==> src/rtl/key_result_display.sv <==
// key_result_display: latches the winning RC4 key and drives six HEX digits plus LEDR.
// While searching, the displayed key is a snapshot refreshed every REFRESH_DIV cycles; when the
// key space is exhausted the digits show dashes and LEDR[9] blinks.
// Optional feature macro: PROGRESS_BAR_EN (LEDR[7:0] thermometer of search progress).
module key_result_display #(
    parameter int unsigned REFRESH_DIV = 5_000_000,
    parameter int unsigned BLINK_DIV   = 25_000_000
) (
    input  logic        clk,
    input  logic        reset_n,
    input  logic [23:0] secret_key,
    input  logic        search_active,
    input  logic        key_found,
    input  logic        key_exhausted,
    output logic [6:0]  HEX0,
    output logic [6:0]  HEX1,
    output logic [6:0]  HEX2,
    output logic [6:0]  HEX3,
    output logic [6:0]  HEX4,
    output logic [6:0]  HEX5,
    output logic [9:0]  LEDR,
    output logic [23:0] found_key,
    output logic        result_valid
);

    localparam int unsigned RefW   = $clog2(REFRESH_DIV);
    localparam int unsigned BlinkW = $clog2(BLINK_DIV);
    localparam logic [RefW-1:0]   RefLast   = RefW'(REFRESH_DIV - 1);
    localparam logic [BlinkW-1:0] BlinkLast = BlinkW'(BLINK_DIV - 1);
    localparam logic [6:0] SegBlank = 7'h7F;
    localparam logic [6:0] SegDash  = 7'h3F;

    typedef enum logic [1:0] {
        StIdle,
        StSearching,
        StFound,
        StExhausted
    } state_e;

    state_e state_q, state_d;

    logic [23:0]       found_key_q, found_key_d;
    logic              result_valid_q, result_valid_d;
    logic [23:0]       snap_q, snap_d;
    logic [RefW-1:0]   ref_cnt_q, ref_cnt_d;
    logic [BlinkW-1:0] blink_cnt_q, blink_cnt_d;
    logic              blink_q, blink_d;
    logic [5:0][6:0]   hex_q, hex_d;
    logic              status_q, status_d;
    logic              latch_found;

    // Active-low seven-segment encoding, gfedcba.
    function automatic logic [6:0] hex7(input logic [3:0] n);
        logic [6:0] seg;
        unique case (n)
            4'h0: seg = 7'h40;
            4'h1: seg = 7'h79;
            4'h2: seg = 7'h24;
            4'h3: seg = 7'h30;
            4'h4: seg = 7'h19;
            4'h5: seg = 7'h12;
            4'h6: seg = 7'h02;
            4'h7: seg = 7'h78;
            4'h8: seg = 7'h00;
            4'h9: seg = 7'h10;
            4'hA: seg = 7'h08;
            4'hB: seg = 7'h03;
            4'hC: seg = 7'h46;
            4'hD: seg = 7'h21;
            4'hE: seg = 7'h06;
            default: seg = 7'h0E;
        endcase
        return seg;
    endfunction

    // Next state: a found key wins over exhaustion; terminal states ignore all strobes.
    always_comb begin
        state_d = state_q;
        unique case (state_q)
            StIdle: begin
                if (key_found)          state_d = StFound;
                else if (key_exhausted) state_d = StExhausted;
                else if (search_active) state_d = StSearching;
            end
            StSearching: begin
                if (key_found)           state_d = StFound;
                else if (key_exhausted)  state_d = StExhausted;
                else if (!search_active) state_d = StIdle;
            end
            default: state_d = state_q;
        endcase
    end

    // Result latch: captured once on the accepted key_found strobe.
    always_comb begin
        latch_found    = key_found && (state_q == StIdle || state_q == StSearching);
        found_key_d    = latch_found ? secret_key : found_key_q;
        result_valid_d = result_valid_q | latch_found;
    end

    // Refresh divider and live-key snapshot; divider only runs while staying in SEARCHING.
    always_comb begin
        ref_cnt_d = '0;
        snap_d    = snap_q;
        if (state_q == StSearching && state_d == StSearching) begin
            if (ref_cnt_q == RefLast) begin
                snap_d = secret_key;
            end else begin
                ref_cnt_d = ref_cnt_q + RefW'(1);
            end
        end
        if (state_q == StIdle && state_d == StSearching) begin
            snap_d = secret_key;
        end
    end

    // Free-running blink divider.
    always_comb begin
        blink_d = blink_q;
        if (blink_cnt_q == BlinkLast) begin
            blink_cnt_d = '0;
            blink_d     = ~blink_q;
        end else begin
            blink_cnt_d = blink_cnt_q + BlinkW'(1);
        end
    end

    // Display contents, registered one cycle behind the state they reflect.
    always_comb begin
        hex_d    = {6{SegBlank}};
        status_d = 1'b0;
        unique case (state_q)
            StSearching: begin
                for (int i = 0; i < 6; i++) hex_d[i] = hex7(snap_q[4*i +: 4]);
                status_d = blink_q;
            end
            StFound: begin
                for (int i = 0; i < 6; i++) hex_d[i] = hex7(found_key_q[4*i +: 4]);
                status_d = 1'b1;
            end
            StExhausted: begin
                hex_d    = {6{SegDash}};
                status_d = blink_q;
            end
            default: begin
                hex_d    = {6{SegBlank}};
                status_d = 1'b0;
            end
        endcase
    end

    // Core state registers.
    always_ff @(posedge clk or negedge reset_n) begin
        if (!reset_n) begin
            state_q        <= StIdle;
            found_key_q    <= '0;
            result_valid_q <= 1'b0;
            snap_q         <= '0;
            ref_cnt_q      <= '0;
            blink_cnt_q    <= '0;
            blink_q        <= 1'b0;
            hex_q          <= {6{SegBlank}};
            status_q       <= 1'b0;
        end else begin
            state_q        <= state_d;
            found_key_q    <= found_key_d;
            result_valid_q <= result_valid_d;
            snap_q         <= snap_d;
            ref_cnt_q      <= ref_cnt_d;
            blink_cnt_q    <= blink_cnt_d;
            blink_q        <= blink_d;
            hex_q          <= hex_d;
            status_q       <= status_d;
        end
    end

`ifdef PROGRESS_BAR_EN
    logic [7:0] bar_q, bar_d;

    // Thermometer of snapshot[23:21]+1 while searching; held in terminal states.
    always_comb begin
        bar_d = bar_q;
        unique case (state_q)
            StIdle:      bar_d = 8'h00;
            StSearching: bar_d = 8'hFF >> (3'd7 - snap_q[23:21]);
            default:     bar_d = bar_q;
        endcase
    end

    // Progress bar register.
    always_ff @(posedge clk or negedge reset_n) begin
        if (!reset_n) bar_q <= 8'h00;
        else          bar_q <= bar_d;
    end

    assign LEDR[7:0] = bar_q;
`else
    assign LEDR[7:0] = 8'h00;
`endif

    assign LEDR[9]      = status_q;
    assign LEDR[8]      = result_valid_q;
    assign found_key    = found_key_q;
    assign result_valid = result_valid_q;
    assign HEX0 = hex_q[0];
    assign HEX1 = hex_q[1];
    assign HEX2 = hex_q[2];
    assign HEX3 = hex_q[3];
    assign HEX4 = hex_q[4];
    assign HEX5 = hex_q[5];

endmodule

==> config.mk <==
export PLATFORM = asap7
export DESIGN_NAME = key_result_display
export DESIGN_NICKNAME = d
export VERILOG_FILES = /design/src/rtl/key_result_display.sv
export SDC_FILE = /design/constraint.sdc
export NUM_CORES = 1
export LEC_CHECK = 0
export BUFFER_PORTS_ARGS = -buffer_cell BUFx2_ASAP7_75t_R
export CELL_PAD_IN_SITES_DETAIL_PLACEMENT = 1
export CELL_PAD_IN_SITES_GLOBAL_PLACEMENT = 2
export CORE_MARGIN = 2
export CORE_UTILIZATION = 36
export CORNER = BC
export CTS_BUF_LIST = BUFx8_ASAP7_75t_R
export DETAILED_ROUTE_END_ITERATION = 8
export GPL_ROUTABILITY_DRIVEN = 0
export PLACE_DENSITY_LB_ADDON = 0.1
export SKIP_LAST_GASP = 1
export SYNTH_ARGS = -nofsm -noshare
export SYNTH_HDL_FRONTEND = slang
export SYNTH_SLANG_ARGS = --single-unit
==> constraint.sdc <==
# times in ps, capacitances in fF
create_clock -name clk -period 245 [get_ports clk]
set_input_delay 49 -clock clk [delete_from_list [all_inputs] [get_ports clk]]
set_output_delay 49 -clock clk [all_outputs]
set_load 5 [all_outputs]
* Yosys cells after proc, flatten, opt, wreduce, memory -nomap -nowiden
Memories as Yosys holds them, arrays and structs flattened. Index checks and enable logic that the tools add are counted.
Word-level totals: flip-flop bits (word level) 143, ROM bits 1344, bits of input ports 29, output and inout bits 77, word-level logic and storage cells 60, memories kept 12
Memories:
- (no name shown) | words 16, bits a word 7, read ports 1, clocked after Yosys merged registers in 0, write ports 0, line 55 | unique case (n)
- (no name shown) | words 16, bits a word 7, read ports 1, clocked after Yosys merged registers in 0, write ports 0, line 55
- (no name shown) | words 16, bits a word 7, read ports 1, clocked after Yosys merged registers in 0, write ports 0, line 55
- (no name shown) | words 16, bits a word 7, read ports 1, clocked after Yosys merged registers in 0, write ports 0, line 55
- (no name shown) | words 16, bits a word 7, read ports 1, clocked after Yosys merged registers in 0, write ports 0, line 55
- (no name shown) | words 16, bits a word 7, read ports 1, clocked after Yosys merged registers in 0, write ports 0, line 55
- +6 memories
Operators by class: add/sub/neg operators 2, equal/unequal tests 6, mux-type cells 15, bitwise operators 2, reductions and logical operators 9
Operator list (count):
- one-hot mux 42 bit (3 select lines) | 1
- 2-to-1 mux 24 bit | 3
- 2-to-1 mux 23 bit | 2
- adder 25 x 1 -> 25 bit (second input constant) | 1
- equality test 25 bit (second input constant) | 1
- 2-to-1 mux 25 bit | 1
- adder 23 x 1 -> 23 bit (second input constant) | 1
- equality test 23 bit (second input constant) | 1
- 2-to-1 mux 2 bit | 6
- equality test 2 x 1 -> 1 bit (second input constant) | 2
- equality test 2 bit (second input constant) | 2
- one-hot mux 2 bit (2 select lines) | 1
- nonzero test 2 bit | 2
- logical AND 1 bit | 3
- logical NOT 2 bit | 1
- one-hot mux 1 bit (2 select lines) | 1
- AND reduction 2 bit | 1
- OR reduction 2 bit | 1
- logical OR 1 bit | 1
- inverter 1 bit | 1
- OR 1 bit | 1

* Depth between registers and ports, before layout
Gate-level depths: netlist of run 1.
word-level depth 8, gate-level depth with buffers 7, gate-level depth less buffers 5

* Worst setup path before layout of run 1
OpenSTA, ideal clock, no wires.
path type reg2reg, start point register blink_cnt_q[0], end point register blink_cnt_q[23], setup time 14.7 ps, arrival 233.4 ps, data required time 230.3 ps, path slack -3.0 ps, cell stages (with the launch flop) 6, buffers on the path 0, clock period less this slack 248.0 ps, cells stage by stage DFFASRHQNx1 -> OR5x1 -> OR4x2 -> OR3x2 -> OR5x1 -> XOR2x2
Between the ends: word-level cells in the longest chain between the ends 2, elaborated cells on any way between the ends 3, classes of those cells add/sub (1); eq/ne (1); mux (1)
Ends and longest elaborated chain:
- from (decl) | line 46 | logic [BlinkW-1:0] blink_cnt_q, blink_cnt_d;
- from (signal assigned) | line 170 | blink_cnt_q <= blink_cnt_d;
- adder 25 x 1 -> 25 bit or equality test 25 bit (tied branches) | line 124, 120
- 2-to-1 mux 25 bit * | line 120 | if (blink_cnt_q == BlinkLast) begin
- via blink_cnt_d[23] | line 46
The timed path passes the listed nets; every way through them passes the cells marked *. A chain may end at the register's enable or synchronous reset.

* Worst setup path in the final report of run 1
start point register ref_cnt_q[3], end point register ref_cnt_q[16]
Between the ends: word-level cells in the longest chain between the ends 3, elaborated cells on any way between the ends 4, classes of those cells add/sub (1); eq/ne (1); mux (2)
Ends and longest elaborated chain:
- from (decl) | line 45 | logic [RefW-1:0] ref_cnt_q, ref_cnt_d;
- from (signal assigned) | line 169 | ref_cnt_q <= ref_cnt_d;
- adder 23 x 1 -> 23 bit or equality test 23 bit (tied branches) | line 109, 106
- 2-to-1 mux 23 bit * | line 106 | if (ref_cnt_q == RefLast) begin
- 2-to-1 mux 23 bit * | line 105 | if (state_q == StSearching && state_d == StSearching) begin
- via ref_cnt_d[16] | line 45
Marked as above.

==> run metrics, run 1 <==
result of the run finished clean; maximum fanout count along the critical path 7; global-route usage over all layers 7.089%; most frequent cells in the layout 143 x DFFASRHQNx1_ASAP7_75t_R, 143 x TIEHIx1_ASAP7_75t_R, 134 x INVx1_ASAP7_75t_R, 96 x BUFx2_ASAP7_75t_R; most area-consuming cells after synthesis DFFASRHQNx1_ASAP7_75t_R 39%, AND3x1_ASAP7_75t_R 5.7%, AO21x1_ASAP7_75t_R 5.7%; routed via count divided by cell count 7.067; Post-Synthesis Cells 1071; startpoint of the lowest-slack register-to-register path ref_cnt_q[3]; DIE HEIGHT 23.54 um; sort of element at the end of the critical path register; routed wirelength normalized by instance count 2.269 um; most frequent CP cell OR4x1_ASAP7_75t_R; normalized max-slew margin 71.68%; mean instance size in the synthesized netlist 0.1283 um^2; sequential-to-total area share from yosys stat 39.45%; leading area contributor after synthesis DFFASRHQNx1_ASAP7_75t_R; ordered list of cells on the worst path OR5x1 -> OR4x1 -> OR4x1 -> XOR2x2 -> AND2x2; Antenna Violating Nets Remaining 0; drt first-iter violations 255; class of the tightest hold or removal check input pin to asynchronous set/reset pin; Total Power Consumption 1726 uW; fraction of M2 tracks used by global routing 15.88%; vias 10210; IO Pins 106; critical path start-end classification register to register; hold-fix buffers at CTS 0; first-pass iteration count of the detailed router 4; post-DP HPWL 2.431 mm; die boundary width 23.54 um; number of clock buffers inserted by TritonCTS 17; maximum clock skew at final layout 3.990 ps; clock transition at the register clock pins on the worst setup and hold paths after CTS 12 ps; global-route wire length before repair 5.141 mm; final-report max-slew violation count 0; vias in the first global route 9638; Post-CTS Repair Setup Buffers 0; depth of the worst register-to-register path 5; largest net degree at the start of global routing 50; clock root buffer master BUFx8_ASAP7_75t_R; achievable frequency 4.304 GHz; Core Area 372.7 um^2; filler instances 2453; CP peak stage delay 51 ps; kind of cell adding the most delay to the critical path simple AND/OR/NAND/NOR gates; data required time at the worst endpoint 279 ps; Comb power frac 18.0%; wire length after detailed routing 3.276 mm; clock insertion delay at the later pin of the skew report 50 ps; critical path depth in cells 5; type of element launching the critical path register; post-route clock period utilization 94.83%; port buffer count 97; Inserted Diodes 0; number of nets at the end of the flow 1318; hold slack 3.025 ps; post-synthesis cell type count 37; total of cells resized after clock tree synthesis 0; synth warn 1; reg2reg end ref_cnt_q[16]; area share of the largest cell type after synthesis 39.45%; library cell contributing the largest single delay on the critical path OR5x1_ASAP7_75t_R; global routing usage on M4 1.918%; Row Count 71; switching portion of total power 32.90%; Final Setup Violations 0; Cell Int Power 1158 uW; cell area after technology mapping 137.4 um^2; M3 track demand over resource in global routing 14.90%; final cell count without fillers 1444; Final Critical Period 232.3 ps; post-detailed-placement cell area 152.7 um^2; number of placed instances with taps included 1412; Setup Total Neg Slack 0 ps; storage element area 54.21 um^2; TritonCTS clock tree built; worst-case vdd ir drop 3649 uV; starting density of the core 36.87%; number of remaining DRC errors 0; maximum root-to-sink buffer count 2; die area 554.0 um^2; GR Overflow Total 0; share of cells above drive strength 1 30.26%; area used by multi-input combinational logic 70.29 um^2; Max-Cap Viols 0; RSZ-0062 raised after global routing false; number of H-tree levels 4; register-to-register path setup slack 13 ps; net switching component of the power 567.9 uW; power per cell area 11000 mW/mm^2; most crowded layer after global routing M2; synthesis-to-layout area growth 14.24%; Clk network pwr share 42.7%; Seq cells post-synth 143; Worst-Margin Slew 90.62 ps; CP bufs+invs 0; number of hold-slack violations in the final timing report 0; clock sink count 143; power share of the sequential group 39.3%; arrival time of the worst setup path 267 ps; Leakage 0.09233 uW; post-route design area 157.0 um^2
[cells in the mapped netlist (all sizes together)]
cell and number:
OR5 7, AOI221 7, AO22 5, BUF 96
NOR3 1, AO221 5, NAND2 57, AOI21 32
OA22 2, AO33 1, OAI21 13, XOR2 17
OA211 43, OA21 43, AND4 7, TIEHI 1
OR3 79, MAJ 12, AND2 47, INV 133
TIELO 1, NAND3 2, OR2 23, AO21 90
DFFASRHQN 143, AO32 6, OA33 9, AND5 2
AND3 90, XNOR2 12, OR4 23, NOR2 62
[layout make-up]
| class | instances | share of cell area (%) |
|---|---|---|
| multi-input combinational | 697 | 44.78 |
| sequential | 143 | 34.53 |
| timing repair buffer | 146 | 7.393 |
| tie | 151 | 4.207 |
| inverter | 133 | 3.706 |
| tap | 142 | 2.638 |
| clock buffer | 20 | 2.229 |
| clock inverter | 12 | 0.5201 |
[worst reg2reg max path: stages, from the launching register on]
cell                     delay [ps]
DFFASRHQNx1_ASAP7_75t_R          47
OR5x1_ASAP7_75t_R                51
OR4x1_ASAP7_75t_R                42
OR4x1_ASAP7_75t_R                37
XOR2x2_ASAP7_75t_R               28
AND2x2_ASAP7_75t_R               14
[metrics by stage]
stage               worst slack (ps)  util, %
floorplan                      5.200        -
global placement               16.57    40.97
detailed placement             14.33    40.97
CTS                            10.98    42.12
global route                   4.404    42.12
finish                         12.66    42.12
[cells by family (layout without fill, tap and decap cells)]
logic type                 Yosys count  after routing  synth area share [%]
and+or+nand+nor                    400            400                 26.40
AOI/OAI and AO/OA                  256            256                 20.22
buffers and inverters              229            311                 9.337
DFF                                143            143                 39.45
xor gates and xnor gates            29             29                 3.385
adders and majority gates           12             12                 1.146
other                                2            151               0.06366
[routing by layer]
layer / routed length, um / vias to the layer above / part of all wire (%)
M5: 89 / 0 / 2.7
M6: 0 / 0 / 0
M1: - / 3921 / -
M2: 1338 / 5826 / 41
M7: 0 / - / 0
M4: 180 / 103 / 5.5
M3: 1667 / 355 / 51
[power groups by stage]
stage	clock network, uW	logic (uW)	registers (uW)
after floorplan	0	256	668
after global placement	0	313	693
after detailed placement	0	314	693
after CTS	753	314	678
after global routing	780	329	680
final	737	311	678
[worst max path at each step]
stage,start,end
global route,found_key[5],found_key[5]
floorplan,blink_cnt_q[1],blink_cnt_q[23]
finish,ref_cnt_q[3],ref_cnt_q[16]
detailed placement,ref_cnt_q[3],ref_cnt_q[16]
global placement,ref_cnt_q[3],ref_cnt_q[16]
CTS,found_key[5],found_key[5]
[flip-flops by register name, summed over array words and instances (netlist names)]
signal,count
found_key,24
state_q,2
HEX4,7
status_q,1
HEX1,7
HEX5,7
ref_cnt_q,23
blink_q,1
blink_cnt_q,25
HEX0,7
HEX2,7
result_valid,1
snap_q,24
HEX3,7
Power figures use the tool's default switching activity.
==> run 2, diff against run 1 <==
PLACE_DENSITY = 0.77   (was default)
PLACE_DENSITY_LB_ADDON = default   (was 0.1)
==> run 2 against run 1 <==
  * Clock-buffer cell count decreased by 3
  * Flip-flop and latch count unchanged
  * Critical path depth unchanged
  * Non-clock buffer count decreased by 3
  * Wire length decreased by 2.4%
  * Sequential share of layout area decreased by 0.21 points
  * Clock skew increased by 0.062 ps
  * Total power increased by 1.7%
  * Global-route usage decreased by 0.14 points
  * Die area unchanged
  * Worst hold slack improved by 7.7 ps
  * Highest routed layer unchanged
==> run metrics, run 2 (same netlist as run 1, synthesis figures left out) <==
number of remaining DRC errors 0; Final Critical Period 234.9 ps; RSZ-0062 raised after global routing false; Leakage 0.09226 uW; reg2reg end ref_cnt_q[16]; worst-case vdd ir drop 4972 uV; die boundary width 23.54 um; clock sink count 143; die area 554.0 um^2; most frequent cells in the layout 143 x DFFASRHQNx1_ASAP7_75t_R, 143 x TIEHIx1_ASAP7_75t_R, 133 x INVx1_ASAP7_75t_R, 96 x BUFx2_ASAP7_75t_R; source of the critical timing path ref_cnt_q[3]; number of flip-flops under the largest register name 25; port buffer count 97; register-to-register path setup slack 10 ps; vias in the first global route 9588; wire length after detailed routing 3.198 mm; clock transition at the register clock pins on the worst setup and hold paths after CTS 15 ps; routed via count divided by cell count 7.062; power per cell area 11120 mW/mm^2; first-pass iteration count of the detailed router 4; global-route usage over all layers 6.948%; depth of the worst register-to-register path 5; hold-fix buffers at CTS 0; Max-Cap Viols 0; starting density of the core 36.87%; M4 WL 180 um; class of the tightest hold or removal check input pin to register; filler instances 2438; type of element launching the critical path register; Antenna Violating Nets Remaining 0; post-DP HPWL 2.389 mm; number of clock buffers inserted by TritonCTS 17; largest net degree at the start of global routing 52; clock root buffer master BUFx8_ASAP7_75t_R; TritonCTS clock tree built; area used by multi-input combinational logic 70.29 um^2; normalized max-slew margin 63.63%; result of the run finished clean; sort of element at the end of the critical path register; Largest Register blink_cnt_q; Row Count 71; number of hold-slack violations in the final timing report 0; share of cells above drive strength 1 30.18%; data required time at the worst endpoint 281 ps; drt first-iter violations 257; Setup Total Neg Slack 0 ps; IO Pins 106; final-report max-slew violation count 0; Inserted Diodes 0; arrival time of the worst setup path 271 ps; post-route clock period utilization 95.86%; maximum root-to-sink buffer count 2; critical path start-end classification register to register; storage element area 54.21 um^2; achievable frequency 4.258 GHz; startpoint of the lowest-slack register-to-register path ref_cnt_q[3]; Post-CTS Repair Setup Buffers 0; routed wirelength normalized by instance count 2.219 um; M3 WL 1.663 mm; Total Power Consumption 1756 uW; global-route wire length before repair 5.057 mm; Core Area 372.7 um^2; endpoint of the most critical setup path ref_cnt_q[16]; Place WS 14.13 ps; DIE HEIGHT 23.54 um; GR Overflow Total 0; maximum fanout count along the critical path 8; Final Setup Violations 0; wire length the detailed router placed on M2 1.277 mm; synthesis-to-layout area growth 14.94%; number of nets at the end of the flow 1315; total of cells resized after clock tree synthesis 0; final worst setup slack 10.13 ps; vias 10180; number of H-tree levels 4; Worst-Margin Slew 116.4 ps; maximum clock skew at final layout 4.052 ps; clock insertion delay at the later pin of the skew report 51 ps
-- run 2: cell types whose count changed in the layout (fill, tap and decap cells not counted), sizes merged --
cell,change
BUF,-6
CKINVDC,+5
INV,-2
-- run 2: worst max-delay path, cell delays in order (launching register included) --
cell and delay, ps:
DFFASRHQNx1_ASAP7_75t_R 48, OR5x1_ASAP7_75t_R 45, OR4x1_ASAP7_75t_R 46, OR4x1_ASAP7_75t_R 38
XOR2x2_ASAP7_75t_R 27, AND2x2_ASAP7_75t_R 14
-- run 2: stage by stage --
step                cells  cell area [um^2]  util, %  hold WS, ps
floorplan            1220             143.9        -        23.21
global placement     1409             152.4    40.90        45.66
detailed placement   1409             152.4    40.90        46.89
CTS                  1441             157.9    42.38        7.768
global route         1441             157.9    42.38        7.450
finish               1441             157.9    42.38        10.68
-- run 2: worst min-delay path by stage --
stage | slack, ps | cells after the start | end | startpoint
2_1_floorplan | 23 | 0 | HEX0[0] | reset_n
3_3_place_gp | 46 | 1 | blink_cnt_q[0] | blink_cnt_q[0]
3_5_place_dp | 47 | 1 | blink_cnt_q[0] | blink_cnt_q[0]
4_1_cts | 8 | 2 | found_key[7] | secret_key[7]
5_1_grt | 7 | 2 | found_key[17] | secret_key[17]
6_report | 11 | 2 | found_key[7] | secret_key[7]
-- run 2: per-layer routing --
metal | share of wire, % | global-route usage, %
M7 | 0 | 0
M6 | 0 | 0
M5 | 2.4 | 1.597
M4 | 5.6 | 1.994
M3 | 52 | 14.67
M2 | 40 | 15.40
-- run 2: where the power goes --
part	total, uW	switching (uW)	internal [uW]	leakage [uW]
clock network	771	411	360	0.00380
logic	308	183	124	0.0723
registers	677	33.6	644	0.0161
total	1760	628	1130	0.0923
-- run 2: layout make-up --
| cell class | count | share of cell area (%) |
|---|---|---|
| multi-input combinational | 697 | 44.50 |
| inverter | 133 | 3.683 |
| clock inverter | 15 | 1.625 |
| sequential | 143 | 34.32 |
| tie | 151 | 4.182 |
| tap | 142 | 2.622 |
| timing repair buffer | 143 | 7.182 |
| clock buffer | 17 | 1.883 |
==> run 3, diff against run 2 <==
CAP_MARGIN = 20   (was default)
CORE_UTILIZATION = 40   (was 36)
PLACE_DENSITY = 0.81   (was 0.77)
clock period = 228 ps   (was 245 ps; I/O delays follow)
==> run 3 against run 2 <==
  * Combinational power rose by 12%
  * Non-clock buffer count up 34
  * Die area fell by 8.3%
  * Worst setup slack got worse by 6.8 ps
  * Critical path depth is the same
  * Total power grew 6.7%
  * Flip-flop and latch count did not move
==> run metrics, run 3 (same netlist as run 1, synthesis figures left out) <==
Core Area 339.1 um^2; power share of the sequential group 38.4%; post-DP HPWL 2.433 mm; Inserted Diodes 0; maximum fanout count along the critical path 6; Clk network pwr share 43.1%; number of remaining DRC errors 0; post-route clock period utilization 98.54%; starting density of the core 40.53%; Row Count 68; worst-case vdd ir drop 4477 uV; number of hold-slack violations in the final timing report 0; GR Overflow Total 0; filler instances 2379; clock transition at the register clock pins on the worst setup and hold paths after CTS 14 ps; Largest Register blink_cnt_q; power per cell area 11700 mW/mm^2; drt first-iter violations 295; maximum clock skew at final layout 3.266 ps; class of the tightest hold or removal check input pin to register; achievable frequency 4.451 GHz; number of flip-flops under the largest register name 25; Cell Int Power 1268 uW; number of H-tree levels 4; global-route usage over all layers 7.618%; maximum root-to-sink buffer count 2; clock sink count 143; RSZ-0062 raised after global routing true; routed wirelength normalized by instance count 2.187 um; Worst-Margin Slew 75.49 ps; result of the run finished clean; vias 10460; Comb power frac 18.5%; net switching component of the power 605.9 uW; share of cells above drive strength 1 32.06%; data required time at the worst endpoint 263 ps; TritonCTS clock tree built; number of clock buffers inserted by TritonCTS 17; share of the core filled with cells 47.21%; Leakage 0.09718 uW; global-route wire length before repair 5.026 mm; die area 507.8 um^2; Final Setup Violations 0; normalized max-slew margin 76.41%; hold slack 9.514 ps; routed via count divided by cell count 7.128; largest net degree at the start of global routing 32; IO Pins 106; DIE HEIGHT 22.53 um; synthesis-to-layout area growth 16.49%; vias in the first global route 9721; type of element launching the critical path register; arrival time of the worst setup path 259 ps; port buffer count 97; clock root buffer master BUFx8_ASAP7_75t_R; wire length after detailed routing 3.211 mm; switching portion of total power 32.34%; most frequent cells in the layout 143 x DFFASRHQNx1_ASAP7_75t_R, 143 x TIEHIx1_ASAP7_75t_R, 133 x INVx1_ASAP7_75t_R, 97 x BUFx2_ASAP7_75t_R; Final Critical Period 224.7 ps; Antenna Violating Nets Remaining 0; clock insertion delay at the later pin of the skew report 49 ps; Max-Cap Viols 0; critical path start-end classification register to register; sort of element at the end of the critical path register; first-pass iteration count of the detailed router 6; final-report max-slew violation count 0; number of nets at the end of the flow 1349; die boundary width 22.53 um
## run 3: path summary, 6_finish.rpt
kind	endpoint	slack (ps)	from	depth (start not counted)
max	blink_cnt_q[23]	3	blink_cnt_q[1]	5
min	found_key[16]	10	secret_key[16]	2
max reg2reg	blink_cnt_q[23]	3	blink_cnt_q[1]	5
min reg2reg	ref_cnt_q[4]	49	ref_cnt_q[4]	2
max in group asynchronous	HEX1[6]	139	reset_n	3
min in group asynchronous	blink_q	11	reset_n	2
## run 3: routing by layer
metal	vias to the layer above	track usage [%]	wire length, um
M4	103	2.342	228
M5	0	1.849	84
M3	459	16.09	1664
M2	5920	16.62	1234
M6	0	0	0
M1	3982	-	-
M7	-	0	0
## run 3: power groups by stage
stage / clock network [uW] / logic [uW] / registers [uW]
after floorplan: 0 / 275 / 717
after global placement: 0 / 345 / 737
after detailed placement: 0 / 347 / 737
after CTS: 820 / 350 / 720
after global routing: 850 / 366 / 722
final: 807 / 346 / 720
## run 3: through the flow
stage          setup TNS (ps)  instance area (um^2)  setup WS (ps)  instances  power [uW]
3_5_place_dp                0                 155.2          4.077       1434        1084
4_1_cts                     0                 159.8          1.545       1467        1890
5_1_grt                -2.317                 160.1         -2.317       1468        1937
3_3_place_gp                0                 155.2          7.249       1434        1082
2_1_floorplan          -10.73                 144.0         -10.73       1220       992.9
6_report                    0                 160.1          3.321       1468        1874
## run 3: critical path, stage by stage (launching register included)
cell                     delay [ps]
DFFASRHQNx1_ASAP7_75t_R          43
OR5x1_ASAP7_75t_R                47
OR4x2_ASAP7_75t_R                37
OR3x2_ASAP7_75t_R                26
OR5x1_ASAP7_75t_R                31
XOR2x2_ASAP7_75t_R               26
## run 3: cell type report
type	instances	area (um^2)	share of cell area, %
multi-input cells	697	70.44	44.00
inverters	133	5.832	3.643
flip-flops and latches	143	54.21	33.86
clock inverters	10	0.7582	0.4736
clock buffers	21	3.674	2.295
tie cells	151	6.605	4.126
repair buffers	177	14.59	9.117
well taps	136	3.966	2.477
## run 3: what timing repair did
action | in CTS | in global routing
resized for setup | 0 | 2
endpoints found under the setup margin | 1 | 6
hold buffers | 1 | 0
pin swaps | 0 | 1
cloned | 0 | 0
setup buffers | 1 | 1
hold endpoints to repair | 9 | 0
